[src/rtl/ip_datagram_rx.sv]
// ip_datagram_rx: receive-side IPv4 parser.
// Checks the fixed 20-byte header, captures source address and payload length,
// then forwards the payload bytes. Trailing Ethernet padding is discarded.
module ip_datagram_rx #(
    parameter logic [7:0] PROTOCOL     = 8'd17,
    parameter bit         CHECK_CSUM   = 1'b1,
    parameter bit         ACCEPT_BCAST = 1'b1
) (
    input  logic        clk,
    input  logic        rst_n,
    input  logic [31:0] cfg_local_ip,
    input  logic [7:0]  rx_data,
    input  logic        rx_valid,
    input  logic        rx_last,
    output logic [7:0]  pay_data,
    output logic        pay_valid,
    output logic        pay_last,
    output logic        pay_err,
    output logic [31:0] ip_src_addr,
    output logic [15:0] ip_pay_len,
    output logic        hdr_ok,
    output logic        hdr_err,
    output logic [2:0]  err_code
);

    typedef enum logic [1:0] {IDLE, HEADER, DATA, DROP} state_t;

    state_t        state_q, state_d;
    logic [4:0]    idx_q, idx_d;
    logic [19:0]   acc_q, acc_d;
    logic [151:0]  hdr_q, hdr_d;      // header bytes 0..18, byte 0 ends up on top
    logic [15:0]   rem_q, rem_d;
    logic [7:0]    pay_data_q, pay_data_d;
    logic          pay_valid_q, pay_valid_d;
    logic          pay_last_q, pay_last_d;
    logic          pay_err_q, pay_err_d;
    logic [31:0]   src_q, src_d;
    logic [15:0]   len_q, len_d;
    logic          hdr_ok_q, hdr_ok_d;
    logic          hdr_err_q, hdr_err_d;
    logic [2:0]    code_q, code_d;

    // Header view at byte 19: stored bytes plus the byte currently on the bus
    logic [159:0]  hdr_all;
    logic [4:0]    cur_idx;
    logic [19:0]   acc_base, acc_sum;
    logic [16:0]   fold1;
    logic [15:0]   fold2;
    logic [15:0]   totlen;
    logic [7:0]    b6, b7;
    logic          fmt_bad, csum_bad, proto_bad, dest_bad, len_bad;
    logic [2:0]    code;
    logic          unused_hdr;

    assign hdr_all  = {hdr_q, rx_data};
    assign cur_idx  = (state_q == IDLE) ? 5'd0 : idx_q;
    assign acc_base = (state_q == IDLE) ? 20'd0 : acc_q;
    // Even bytes are the high half of a 16-bit word, odd bytes the low half
    assign acc_sum  = acc_base + (cur_idx[0] ? {12'd0, rx_data} : {4'd0, rx_data, 8'd0});
    assign fold1    = {1'b0, acc_sum[15:0]} + {13'd0, acc_sum[19:16]};
    assign fold2    = fold1[15:0] + {15'd0, fold1[16]};

    assign totlen    = hdr_all[143:128];
    assign b6        = hdr_all[111:104];
    assign b7        = hdr_all[103:96];
    assign fmt_bad   = (hdr_all[159:152] != 8'h45) || b6[5] || ({b6[4:0], b7} != 13'd0);
    assign csum_bad  = CHECK_CSUM && (fold2 != 16'hFFFF);
    assign proto_bad = (hdr_all[87:80] != PROTOCOL);
    assign dest_bad  = (hdr_all[31:0] != cfg_local_ip) &&
                       !(ACCEPT_BCAST && (hdr_all[31:0] == 32'hFFFF_FFFF));
    assign len_bad   = (totlen < 16'd20);
    assign unused_hdr = ^{hdr_all[151:144], hdr_all[127:112], hdr_all[95:88], hdr_all[79:64]};

    // Error code: later assignments override, so the lowest failing code wins
    always_comb begin
        code = 3'd0;
        if (len_bad)   code = 3'd6;
        if (dest_bad)  code = 3'd4;
        if (proto_bad) code = 3'd3;
        if (csum_bad)  code = 3'd2;
        if (fmt_bad)   code = 3'd1;
    end

    // Next-state and registered-output logic
    always_comb begin
        state_d     = state_q;
        idx_d       = idx_q;
        acc_d       = acc_q;
        hdr_d       = hdr_q;
        rem_d       = rem_q;
        pay_data_d  = 8'd0;
        pay_valid_d = 1'b0;
        pay_last_d  = 1'b0;
        pay_err_d   = 1'b0;
        src_d       = src_q;
        len_d       = len_q;
        hdr_ok_d    = 1'b0;
        hdr_err_d   = 1'b0;
        code_d      = 3'd0;
        case (state_q)
            IDLE, HEADER: begin
                if (rx_valid) begin
                    hdr_d   = {hdr_q[143:0], rx_data};
                    acc_d   = acc_sum;
                    idx_d   = cur_idx + 5'd1;
                    state_d = HEADER;
                    if (cur_idx == 5'd19) begin
                        if (code == 3'd0) begin
                            hdr_ok_d = 1'b1;
                            src_d    = hdr_all[63:32];
                            len_d    = totlen - 16'd20;
                            rem_d    = totlen - 16'd20;
                            // A frame ending on the last header byte carries no payload
                            if (rx_last)                    state_d = IDLE;
                            else if (totlen == 16'd20)      state_d = DROP;
                            else                            state_d = DATA;
                        end else begin
                            hdr_err_d = 1'b1;
                            code_d    = code;
                            state_d   = rx_last ? IDLE : DROP;
                        end
                    end else if (rx_last) begin
                        hdr_err_d = 1'b1;
                        code_d    = 3'd5;
                        state_d   = IDLE;
                    end
                end
            end
            DATA: begin
                if (rx_valid) begin
                    pay_valid_d = 1'b1;
                    pay_data_d  = rx_data;
                    rem_d       = rem_q - 16'd1;
                    if (rem_q == 16'd1) begin
                        pay_last_d = 1'b1;
                        state_d    = rx_last ? IDLE : DROP;
                    end else if (rx_last) begin
                        pay_last_d = 1'b1;
                        pay_err_d  = 1'b1;
                        state_d    = IDLE;
                    end
                end
            end
            DROP: begin
                if (rx_valid && rx_last) state_d = IDLE;
            end
            default: state_d = IDLE;
        endcase
    end

    // State and output registers
    always_ff @(posedge clk or negedge rst_n) begin
        if (!rst_n) begin
            state_q     <= IDLE;
            idx_q       <= 5'd0;
            acc_q       <= 20'd0;
            hdr_q       <= '0;
            rem_q       <= 16'd0;
            pay_data_q  <= 8'd0;
            pay_valid_q <= 1'b0;
            pay_last_q  <= 1'b0;
            pay_err_q   <= 1'b0;
            src_q       <= 32'd0;
            len_q       <= 16'd0;
            hdr_ok_q    <= 1'b0;
            hdr_err_q   <= 1'b0;
            code_q      <= 3'd0;
        end else begin
            state_q     <= state_d;
            idx_q       <= idx_d;
            acc_q       <= acc_d;
            hdr_q       <= hdr_d;
            rem_q       <= rem_d;
            pay_data_q  <= pay_data_d;
            pay_valid_q <= pay_valid_d;
            pay_last_q  <= pay_last_d;
            pay_err_q   <= pay_err_d;
            src_q       <= src_d;
            len_q       <= len_d;
            hdr_ok_q    <= hdr_ok_d;
            hdr_err_q   <= hdr_err_d;
            code_q      <= code_d;
        end
    end

    assign pay_data    = pay_data_q;
    assign pay_valid   = pay_valid_q;
    assign pay_last    = pay_last_q;
    assign pay_err     = pay_err_q;
    assign ip_src_addr = src_q;
    assign ip_pay_len  = len_q;
    assign hdr_ok      = hdr_ok_q;
    assign hdr_err     = hdr_err_q;
    assign err_code    = code_q;

endmodule

[config.mk]
export PLATFORM = ihp-sg13g2
export DESIGN_NAME = ip_datagram_rx
export DESIGN_NICKNAME = d
export VERILOG_FILES = /design/src/rtl/ip_datagram_rx.sv
export SDC_FILE = /design/constraint.sdc
export NUM_CORES = 1
export LEC_CHECK = 0
export BUFFER_PORTS_ARGS = -buffer_cell sg13g2_buf_2
export CAP_MARGIN = 10
export CELL_PAD_IN_SITES_DETAIL_PLACEMENT = 0
export CELL_PAD_IN_SITES_GLOBAL_PLACEMENT = 2
export CORE_UTILIZATION = 42
export DETAILED_ROUTE_END_ITERATION = 6
export PLACE_DENSITY_LB_ADDON = 0.1
export SKIP_LAST_GASP = 1
export SYNTH_ARGS = -nofsm -noshare
export SYNTH_HDL_FRONTEND = slang
export SYNTH_SLANG_ARGS = --single-unit
[constraint.sdc]
create_clock -name clk -period 2.5 [get_ports clk]
set_input_delay 0.25 -clock clk [delete_from_list [all_inputs] [get_ports clk]]
set_output_delay 0.25 -clock clk [all_outputs]
set_load 0.05 [all_outputs]
==> results of run 1 <==
-- critical path: cells and delay by family, from the launching register on --
family,cells,cell delay (ns)
mux,1,0.22
buf+inv,5,0.50
simple gates,6,0.86
compound gates,4,0.47
flops,1,0.23
-- routing by layer --
metal,global-route usage,vias up,part of all wire
Metal1,-,5373,-
Metal2,0.2017,4817,0.49
Metal3,0.1557,136,0.49
Metal4,0,0,0.019
Metal5,0,-,0
-- cell type report --
class,instances,area [sq um],share of cell area
Sequential cell,259,12690,0.4388
Clock buffer,50,2072,0.07163
Timing Repair Buffer,400,3649,0.1261
Multi-Input combinational cell,870,10360,0.3580
Inverter,29,157.9,0.005457
-- what timing repair did --
action	CTS	global route
resized for setup	7	36
setup buffers	7	23
setup endpoints to repair	64	70
pin swaps	4	23
-- layout by cell type (no fill, tap or decap), drive strengths merged, types with 34 or more instances in the layout --
| cell | instances |
|---|---|
| buf | 450 |
| dfrbpq | 259 |
| mux2 | 193 |
| o21ai | 100 |
| nand2 | 83 |
| nor2 | 66 |
| a21oi | 51 |
| xor2 | 49 |
| and2 | 40 |
| nor4 | 34 |
-- state kept, by name, summed over array words and instances, names as in the netlist --
name and count:
rem_q 16, pay_valid 1, pay_err 1, ip_src_addr 32, ip_pay_len 16, err_code 3, pay_last 1, state_q 2
hdr_ok 1, idx_q 5, hdr_err 1, acc_q 20, pay_data 8, hdr_q 152
-- power by group through the flow --
stage               logic [mW]  registers (mW)  clock network, mW
finish                    2.76            7.93               3.93
global route              3.06            8.08               4.13
CTS                       2.69            7.96               3.97
detailed placement        2.66            7.99                  0
global placement          2.64            7.98                  0
floorplan                 2.00            7.60                  0
-- metrics by stage --
step                      instances  setup TNS, ns
final                          1608              0
after global routing           1608         -2.089
after CTS                      1585              0
after detailed placement       1528         -8.902
after global placement         1528         -10.12
after floorplan                1264              0
-- cell families (layout without fill, tap and decap cells) --
group / after synthesis / in the layout
mux: 193 / 193
xor+xnor: 65 / 65
simple gates: 389 / 389
buf+inv: 135 / 479
compound gates: 223 / 223
flops: 259 / 259
-- worst paths after layout --
path | start | to | slack [ns] | cells past startpoint
min in group asynchronous | rst_n | hdr_q[60] | 0.38 | 2
setup / recovery | idx_q[0] | rem_q[3] | 0.06 | 16
max in group asynchronous | rst_n | ip_pay_len[1] | 1.46 | 4
hold reg to reg | ip_pay_len[15] | ip_pay_len[15] | 0.29 | 2
setup reg to reg | idx_q[0] | rem_q[3] | 0.06 | 16
hold / removal | rx_last | pay_err | 0.15 | 3
==> impl_summary.md, run 1 <==
Timing
The final-report setup violation count is 0. The achievable clock frequency is 410.6 MHz. The worst path meets setup with 0.06437 ns of slack. Of the available clock period, the critical path in the final layout requires 0.9743. The number of max-slew violations in the final report was 0.

The final period demand of the worst path is 2.436 ns. The max-fanout violation count came to 0. The worst hold margin is 0.1514 ns.

The total count of hold-check failures in the final report came to 0. At the pin with the least slew margin, the transition time is 0.4035 ns. The worst pin sits at a relative slew slack of 0.8391. For the final database, setup skew stands at 0.01414 ns.

Setup repair after global routing could not meet its margin everywhere.

Critical path
STA puts the critical path data required time at 2.66 ns. The critical path is of the reg -> reg type. The cell type with the highest occurrence count on the critical path is buf_8. The launching element type of the critical path is a register. The slowest stage of the critical path belongs to the cell dfrbpq_2. The critical path endpoint category is a register.

Data arrives at the worst endpoint at 2.60 ns. The critical path goes through buf_8 > buf_8 > and2_1 > o21ai_1 > a22oi_1 > and4_1 > a221oi_1 > buf_2 > nor3_2 > mux2_2 > or2_1 > or4_1 > buf_2 > nor2b_2 > buf_8 > a221oi_1. The maximum fanout encountered on the critical timing path is 8.

On the worst path, the slowest cell contributes a delay of 0.23 ns.

Routing
Once detail routing completed, the nets flagged for antenna violations numbered 0. The routed design uses 999 um of Metal4 wire. For this run, design rule violations remaining after detail routing come to 0. In this run, the number of DRC markers left after iteration 0 of detailed routing was 515. The mean number of vias per cell is 6.422.

The number of vias after detailed routing is 10,330. The detailed-route wire length is 51.54 mm. The first-pass detailed-route iteration total is 5. The wire length per cell is 32.05 um. The wire length on Metal2 is 25.50 mm. The routed length on Metal3 is 25.05 mm.

Logic synthesis
The per-instance average area after synthesis is 19.11 sq um. The number of instances in the synthesized netlist is 1,264. The number of nets produced by synthesis is 1,308.

The proportion of netlist area held by the largest area contributor is 0.5253. The dominant cell type by area after synthesis is dfrbpq_1. The synthesized design contains 259 register bits.

In the synthesized netlist, the cells that appear most often are dfrbpq_1 (259), mux2_1 (193), o21ai_1 (100). The share of the synthesized netlist area taken by xor and xnor gates is 0.03906. In the synthesized netlist the dominant register cell turns out to be dfrbpq_1. The mux cell area share after synthesis is 0.1450.

The distinct cell type count of the synthesized netlist is 34. The post-synthesis simple-gate area fraction is 0.1469. The post-synthesis instance area is 24,150 sq um.

The fraction of the mapped netlist area in compound gates is 0.09355. Ranked by total cell area, the synthesized netlist is headed by dfrbpq_1 (53%), mux2_1 (14%), o21ai_1 (3.8%). The share of the Yosys chip area taken by registers is 0.5253. The library cell with the highest instance count after synthesis is dfrbpq_1. After synthesis, the largest family of logic cells by area is simple AND/OR/NAND/NOR gates. For this run, the number of Yosys warnings is 1.

Floorplan
The starting density of the core is 0.4235. The height of the die is 274.8 um. The core region area is 57,040 sq um. The boundary pin count is 108. The number of core rows is 63. During tapcell insertion the tool placed 0 well taps.

The die span in x is 274.8 um. The full die area is 75,520 sq um.

Power and ir drop
The combinational fraction of design power is 0.189. The design draws 14.63 mW. The design internal power is 11.24 mW. The net switching power is 3.387 mW. The power per standard cell area is 505.7 nW/um^2.

Of the total power, the clock network draws 0.269. Of the total power, the share spent switching nets is 0.2315. The share of total power dissipated in sequential elements is 0.542.

The peak ir drop on the vdd network is 6.497 mV. Summed over all cells, the static leakage comes to 1948 nW.

Placed design
After detailed placement, the total cell area comes to 26,300 sq um. The worst slack after detailed placement is -0.1991 ns. The congestion estimate from routability-driven global placement came to 0.5554.

The placed wire-length estimate after detailed placement is 40.19 mm. Port buffering added 107 buffers.

Outcome
The run finished with clean final reports.

Cells and area
The repair_antennas step left the layout with diodes totalling 0. Fill cells in the final layout number 3,205. The end-of-flow core utilization is 0.5072. The final non-filler cell area is 28,930 sq um. The final net count is 1,646. Relative to the synthesized area, the layout overhead comes to 19.77%. Of the cells placed in the final design, the portion with a size suffix greater than 1 is 0.1517.

Clock network
The TritonCTS clock tree is built. The H-tree was split into 3 levels. The master cell of the clock root buffer is buf_8. The clock reaches the later pin of the worst-skew pair after 0.31 ns.

The number of buffers inserted during clock tree synthesis is 42. In this run, post-CTS hold repair placed 0 buffers. The register clock-pin slew on the reported worst setup and hold paths is 0.03 ns.

Counting along the longest clock path gives a buffer depth of 3. The clock sink total is 259.

Global routing
The final global-route overflow total is 0. The largest net degree at the start of global routing is 9. The via count of the first global-routing pass is 10,970.

The overall track demand over capacity in global routing is 0.08835. The wire length of the first global-routing pass is 78.41 mm. The number of antenna violations at the first check in global routing is 0.

Min path
The class of the most critical hold timing path is in -> reg.

Flow run
The tool flagged a number of max-cap violations equal to 0.
Note: power is estimated with default switching activity, not from simulation.
==> run 2, diff against run 1 <==
Settings changed: PLACE_DENSITY from default to 0.92, PLACE_DENSITY_LB_ADDON 0.1 to default.
==> run 2 against run 1 <==
Non-clock buffer count fell by 55. Highest routed layer unchanged. Setup slack improved by 0.071 ns. Combinational power fell by 3%. Largest power group unchanged. First-iteration DRC count fell by 13%. Cell area fell by 2.2%. Flip-flop and latch count did not move. Total power fell by 0.85%. Critical path type unchanged.
==> impl_summary.md, run 2 (synthesis results as in run 1) <==
Floorplan
The number of core rows is 63. The die is 274.8 um tall. The die is 274.8 um wide.

The starting density of the core is 0.4235. The boundary pin count is 108. The full die area is 75,520 sq um.

The design received a total of 0 well taps at floorplan. The core region is 57,040 sq um.

Min path
The tightest min-delay check is of the in -> reg type. The end point of the worst hold path is pay_err. The hold-critical path depth is 3.

The startpoint of the lowest-slack hold path is rx_last.

Clock network
The clock sink total is 259. In this run the deepest clock path goes through 3 buffers. The H-tree was split into 3 levels. Clock-pin slew was measured on the worst setup and hold paths at 0.03 ns. TritonCTS built the clock tree. The number of buffers inserted during clock tree synthesis is 42.

The worst-skew pair later-pin latency is 0.31 ns. The master cell of the clock root buffer is buf_8.

Global routing
The total overflow left after global routing is 0. The wire length of the first global-routing pass is 73.53 mm. The number of antenna violations at the first check in global routing was 0. The largest net degree at the start of global routing is 9. The via count of the first global-routing pass is 10,620. The overall track demand over capacity in global routing is 0.08133.

Critical path
Along the worst path, the maximum fanout reaches 8. The worst setup path is launched from a register. Walking the worst path, the cells encountered are nor2_2 > buf_8 > o21ai_1 > a22oi_1 > buf_2 > and4_1 > a221oi_1 > or4_1 > xnor2_1 > or2_1 > or4_1 > buf_4 > buf_1 > mux2_1. The reg2reg setup slack is 0.13 ns. The category of the critical setup timing path is reg -> reg. The worst register-to-register path has a depth of 14. The end of the worst register-to-register path is ip_src_addr[27].

Among all stages on the critical path, the largest delay is contributed by or4_1. The delay of the slowest critical-path stage is 0.26 ns. The source of the worst register-to-register timing path is state_q[0].

The most numerous cell type found on the critical path is or4_1. STA puts the critical path data arrival time at 2.55 ns. The critical path endpoint category is a register. The required time at the worst-slack endpoint is 2.68 ns.

Placed design
The wire-length estimate of the detail-placed layout is 37.51 mm. The instance count after placement with tap cells included is 1,484. The last weighted congestion value of the routability-driven placer is 0.5678.

At the placement stage, the worst setup path has a slack of 0.01123 ns. Input and output buffers added on the ports amount to 107.

Flow run
The tool flagged a number of max-cap violations equal to 0.

Routing
After the first detailed-routing iteration, the DRC count stood at 449. The wire length per cell is 30.94 um. The mean number of vias per cell is 6.514. Summing over every cut layer, the via total after detailed routing is 10,120. The first-pass detailed-route iteration total is 4. In the routed design, unresolved DRC markers number 0. The remaining antenna violation count is 0.

The detailed-route wire length is 48.05 mm.

Timing
The worst hold margin is 0.1664 ns. The total count of hold-check failures in the final report is 0. The clock skew is 0.01303 ns. The final-report setup violation count is 0.

The max-fanout violation count is 0. The number of max-slew violations in the final report came to 0. The share of the clock period used by the worst path is 0.9460. The actual slew at the worst max-slew pin is 0.4525 ns. The final worst slack is 0.1350 ns. The remaining max-slew budget at the tightest pin is 0.8195. The achievable clock frequency is 422.8 MHz.

After layout, the minimum clock period comes to 2.365 ns.

Cells and area
The top register by number of flip-flops is hdr_q. The filler cells instantiated in the layout total 3,169. The most common library cell in the layout ignoring fill and taps is dfrbpq_1.

The final net count is 1,591. The top cell types in the final layout, fill and taps aside, are dfrbpq_1 (257), mux2_1 (193), buf_1 (184). The register with the most flip-flops in the layout has 152 of them. After the flow finishes, the layout carries non-filler instances totaling 1,553. The count of inserted antenna diode cells is 0.

The area added between synthesis and finish is 17.09%. Of the cells placed in the final design, the portion with a size suffix greater than 1 is 0.1526.

Power and ir drop
Across the VDD grid, the largest voltage drop is 5.385 mV. In this run the power density over the cells is 512.8 nW/um^2. The static leakage is 1995 nW.

Outcome
The run finished with clean final reports.
==> run 2: changes by cell type in the layout (fill, tap and decap cells not counted), moves of 4 or more <==
cell,before,now
buf_4,9,14
buf_1,232,184
buf_8,26,17
buf_16,45,41
==> run 2: timing repair <==
action / 4_1_cts / 5_1_grt
gates resized for setup: 0 / 36
setup buffers: 0 / 19
hold buffers: 0 / 0
setup endpoints to repair: 0 / 69
==> run 2: critical path, delay by kind of cell, from the launching register on <==
kind / cells / cell delay (ns)
and+or+nand+nor: 5 / 0.94
buffers and inverters: 4 / 0.52
AOI/OAI and AO/OA: 3 / 0.28
DFF: 1 / 0.21
muxes: 1 / 0.15
xor gates and xnor gates: 1 / 0.13
==> run 2: power by group <==
part / switching, mW / internal [mW]
Clock: 1.27 / 2.63
Combinational: 1.34 / 1.34
Sequential: 0.712 / 7.21
==> run 2: through the flow <==
stage	total power [mW]	cell area, sq um	TNS (ns)	util
global route	15.07	28280	-0.01645	0.4958
detailed placement	10.51	25850	0	0.4532
floorplan	9.597	24150	0	-
global placement	10.43	25850	0	0.4532
finish	14.50	28280	0	0.4958
CTS	14.41	27920	0	0.4895
==> run 2: routing by layer <==
metal	global-route usage	vias to the layer above	wire, um
Metal1	-	5251	-
Metal2	0.1943	4710	24910
Metal3	0.1360	156	22150
Metal4	0.0006234	0	989
Metal5	0	-	0
==> run 2: cell type report <==
type                       instances  area [sq um]  area share
multi-input combinational        870         10370      0.3667
timing repair buffer             345          2988      0.1057
inverter                          29         157.9    0.005582
sequential                       259         12690      0.4488
clock buffer                      50          2072     0.07327
==> run 2: worst max-delay path by stage <==
| stage | cells past startpoint | to | slack (ns) | startpoint |
|---|---|---|---|---|
| floorplan | 15 | rem_q[13] | 0.26 | rx_data[7] |
| global placement | 16 | ip_src_addr[27] | 0.02 | idx_q[0] |
| detailed placement | 13 | ip_src_addr[27] | 0.01 | rx_data[4] |
| CTS | 16 | rem_q[3] | 0.01 | idx_q[0] |
| global route | 15 | ip_src_addr[27] | -0.009 | acc_q[0] |
| finish | 14 | ip_src_addr[27] | 0.13 | state_q[0] |
==> run 3, diff against run 2 <==
Settings changed: ABC_CLOCK_PERIOD_IN_PS from default to 2500, REMOVE_ABC_BUFFERS from default to 1.
==> run 3 against run 2 <==
Routed wire length is 2.3% higher. Maximum frequency is 0.37% lower. Utilization is 0.74 points higher. Global-route usage is 0.24 points higher. Non-clock buffer count is 43 higher. Combinational power is 5% higher. Clock skew is 0.0050 ns higher. Clock-buffer cell count stayed put. Largest cell class unchanged. Highest routed layer unchanged.
==> impl_summary.md, run 3 (synthesis results as in run 1) <==
Min path
The class of the most critical hold timing path is in -> reg. In this run the most critical hold path is launched from rx_data[2]. The worst hold path was traced through 2 stages. The end point of the worst hold path is pay_data[2].

Timing
Setup repair after global routing could not meet its margin everywhere. The number of max-slew violations in the final report is 0. Across the routed clock network, the largest skew measured is 0.01800 ns. The max-fanout violation count was 0. The actual slew at the worst max-slew pin is 0.5123 ns.

The worst path in the final design needs a cycle of 2.374 ns, including I/O delays and setup. The total count of hold-check failures in the final report is 0. Setup violations remaining at the end of the flow were counted as 0.

The share of the clock period used by the worst path is 0.9496. The achievable clock frequency is 421.3 MHz. Hold timing on the final database bottoms out at a slack of 0.1033 ns. In this run the tightest slew margin relative to its limit is 0.7957.

Floorplan
For this configuration, the core starts out at a cell density of 0.4235. The number of core rows is 63. The full die area is 75,520 sq um. The core region area is 57,040 sq um.

Measured along the x axis, the die boundary spans 274.8 um. The tap cell count is 0. 108 I/O pins were placed. The die is 274.8 um tall.

Critical path
The source of the worst register-to-register timing path is idx_q[0]. STA puts the critical path data arrival time at 2.55 ns. The required time at the worst-slack endpoint is 2.68 ns.

The end of the worst register-to-register path is rem_q[14]. The worst register-to-register path has a setup slack of 0.13 ns. The logic depth of the worst register-to-register path is 17.

The critical path endpoint category is a register. The launching element type of the critical path is a register. The maximum fanout encountered on the critical timing path is 8.

The category of the critical setup timing path is reg -> reg.

Power and ir drop
The proportion of total power due to net switching is 0.2325. The design internal power is 11.24 mW. The sequential power share is 0.542. In this run the power spent charging and discharging nets is 3.404 mW. The total power is 14.64 mW. Of the total power, combinational logic draws 0.191. The static leakage is 1983 nW. The peak ir drop on the vdd network is 12.31 mV.

Of the total power, the clock network draws 0.267. The power per standard cell area is 510.2 nW/um^2.

Cells and area
The number of cells in the finished layout apart from fillers is 1,596. In the final design database the tool counted 1,634 nets. The final non-filler cell area is 28,700 sq um. The top register by number of flip-flops is hdr_q. The ratio of cells with drive above 1 in the final layout is 0.1479.

The count of inserted antenna diode cells is 0. The footprint of the multi-input gates is 10,420 sq um. The most common library cell in the layout ignoring fill and taps is dfrbpq_1. The end-of-flow core utilization is 0.5032. In the layout the commonest cells are dfrbpq_1 (257), buf_1 (234), mux2_1 (193). The filler cells instantiated in the layout total 3,087. The flip-flop count of the largest register, all copies and words added is 152. Compared with the post-synthesis result, the final layout area differs by 18.83%. The area of all sequential standard cells is 12,690 sq um.

Placed design
The last weighted congestion value of the routability-driven placer is 0.5508. The number of buffers inserted by port buffering is 107. The HPWL after detailed placement is 38.05 mm. The instance count after placement with tap cells included is 1,512.

The instance area after placement is 26,060 sq um.

Clock network
TritonCTS built the clock tree. The later pin in the worst-skew pair is clocked with a latency of 0.31 ns. Clock tree synthesis found a total of 259 sinks. After clock tree synthesis, the clock-pin slew on the worst setup and hold paths is 0.03 ns. The maximum clock path buffer count is 3. The tree is rooted in a buf_8. The H-tree depth reported by CTS is 3. The number of buffers inserted during clock tree synthesis is 42.

Global routing
The overall track demand over capacity in global routing is 0.08374. The via count of the first global-routing pass is 10,840. The first global-routing pass estimated 75.40 mm of wire.

The number of antenna violations at the first check in global routing came to 0. The total overflow left after global routing is 0. Entering global routing, the biggest net connects 9 pins.

Routing
The routed layout has 10,390 vias. The first-pass detailed-route iteration total is 5. The detailed-route wire length is 49.15 mm. The count of nets left with antenna violations once routing finished came out at 0. The detailed router finished its first iteration with 527 violations.

The wire length per cell is 30.80 um. The mean number of vias per cell is 6.511. After detailed routing, the number of remaining DRC violations is 0.

Outcome
The flow ran to the end, and the final reports show no timing, DRC or antenna violations.

Flow run
The number of max-capacitance violations reported is 0.
[run 3: power by group through the flow]
stage | clock, mW | sequential [mW] | combinational [mW]
5_1_grt | 4.09 | 8.06 | 3.07
3_5_place_dp | 0 | 7.97 | 2.63
6_report | 3.90 | 7.94 | 2.80
2_1_floorplan | 0 | 7.74 | 1.85
4_1_cts | 3.93 | 7.94 | 2.67
3_3_place_gp | 0 | 7.95 | 2.57
[run 3: metrics by stage]
step | TNS, ns | setup WS, ns
detailed placement | -16.83 | -0.4524
finish | 0 | 0.1261
global placement | 0 | 0.02897
CTS | 0 | 0.006469
global route | -0.1002 | -0.02162
floorplan | -783.33 | -4.659
[run 3: what timing repair did]
item	in CTS	in global routing
setup buffers	6	29
resized for setup	8	37
hold endpoints to repair	0	0
cloned	0	0
endpoints found under the setup margin	62	70
pin swaps	9	23
hold buffers	0	0
[run 3: cell type report]
class / instances / share of cell area
timing repair buffer: 388 / 0.1171
multi-input combinational: 870 / 0.3630
clock buffer: 50 / 0.07219
sequential: 259 / 0.4422
inverter: 29 / 0.005500
[run 3: how the worst max path moves through the flow]
stage / from / end / slack (ns) / depth (start not counted)
3_3_place_gp: rx_data[2] / ip_src_addr[1] / 0.03 / 15
5_1_grt: idx_q[0] / rem_q[0] / -0.02 / 19
4_1_cts: acc_q[6] / ip_pay_len[8] / 0.006 / 14
6_report: idx_q[0] / rem_q[14] / 0.13 / 17
2_1_floorplan: rx_valid / rem_q[11] / -4.66 / 7
3_5_place_dp: rx_data[2] / ip_pay_len[5] / -0.45 / 17
[run 3: layer usage]
metal | global-route usage | share of wire | up-vias | wire [um]
Metal4 | 0.001190 | 0.023 | 0 | 1137
Metal2 | 0.1955 | 0.50 | 4869 | 24690
Metal5 | 0 | 0 | - | 0
Metal3 | 0.1433 | 0.47 | 172 | 23330
Metal1 | - | - | 5350 | -
[run 3: worst max-delay path, stage by stage (launching register included)]
cell and delay, ns:
dfrbpq_2 0.19, buf_8 0.08, buf_8 0.08, and2_2 0.11, and3_1 0.14, o21ai_1 0.13
o21ai_1 0.17, a221oi_1 0.11, buf_2 0.11, nor3_2 0.13, mux2_1 0.22, or2_1 0.11
or4_1 0.25, buf_8 0.11, buf_8 0.09, buf_8 0.09, a22oi_1 0.07, o21ai_1 0.07
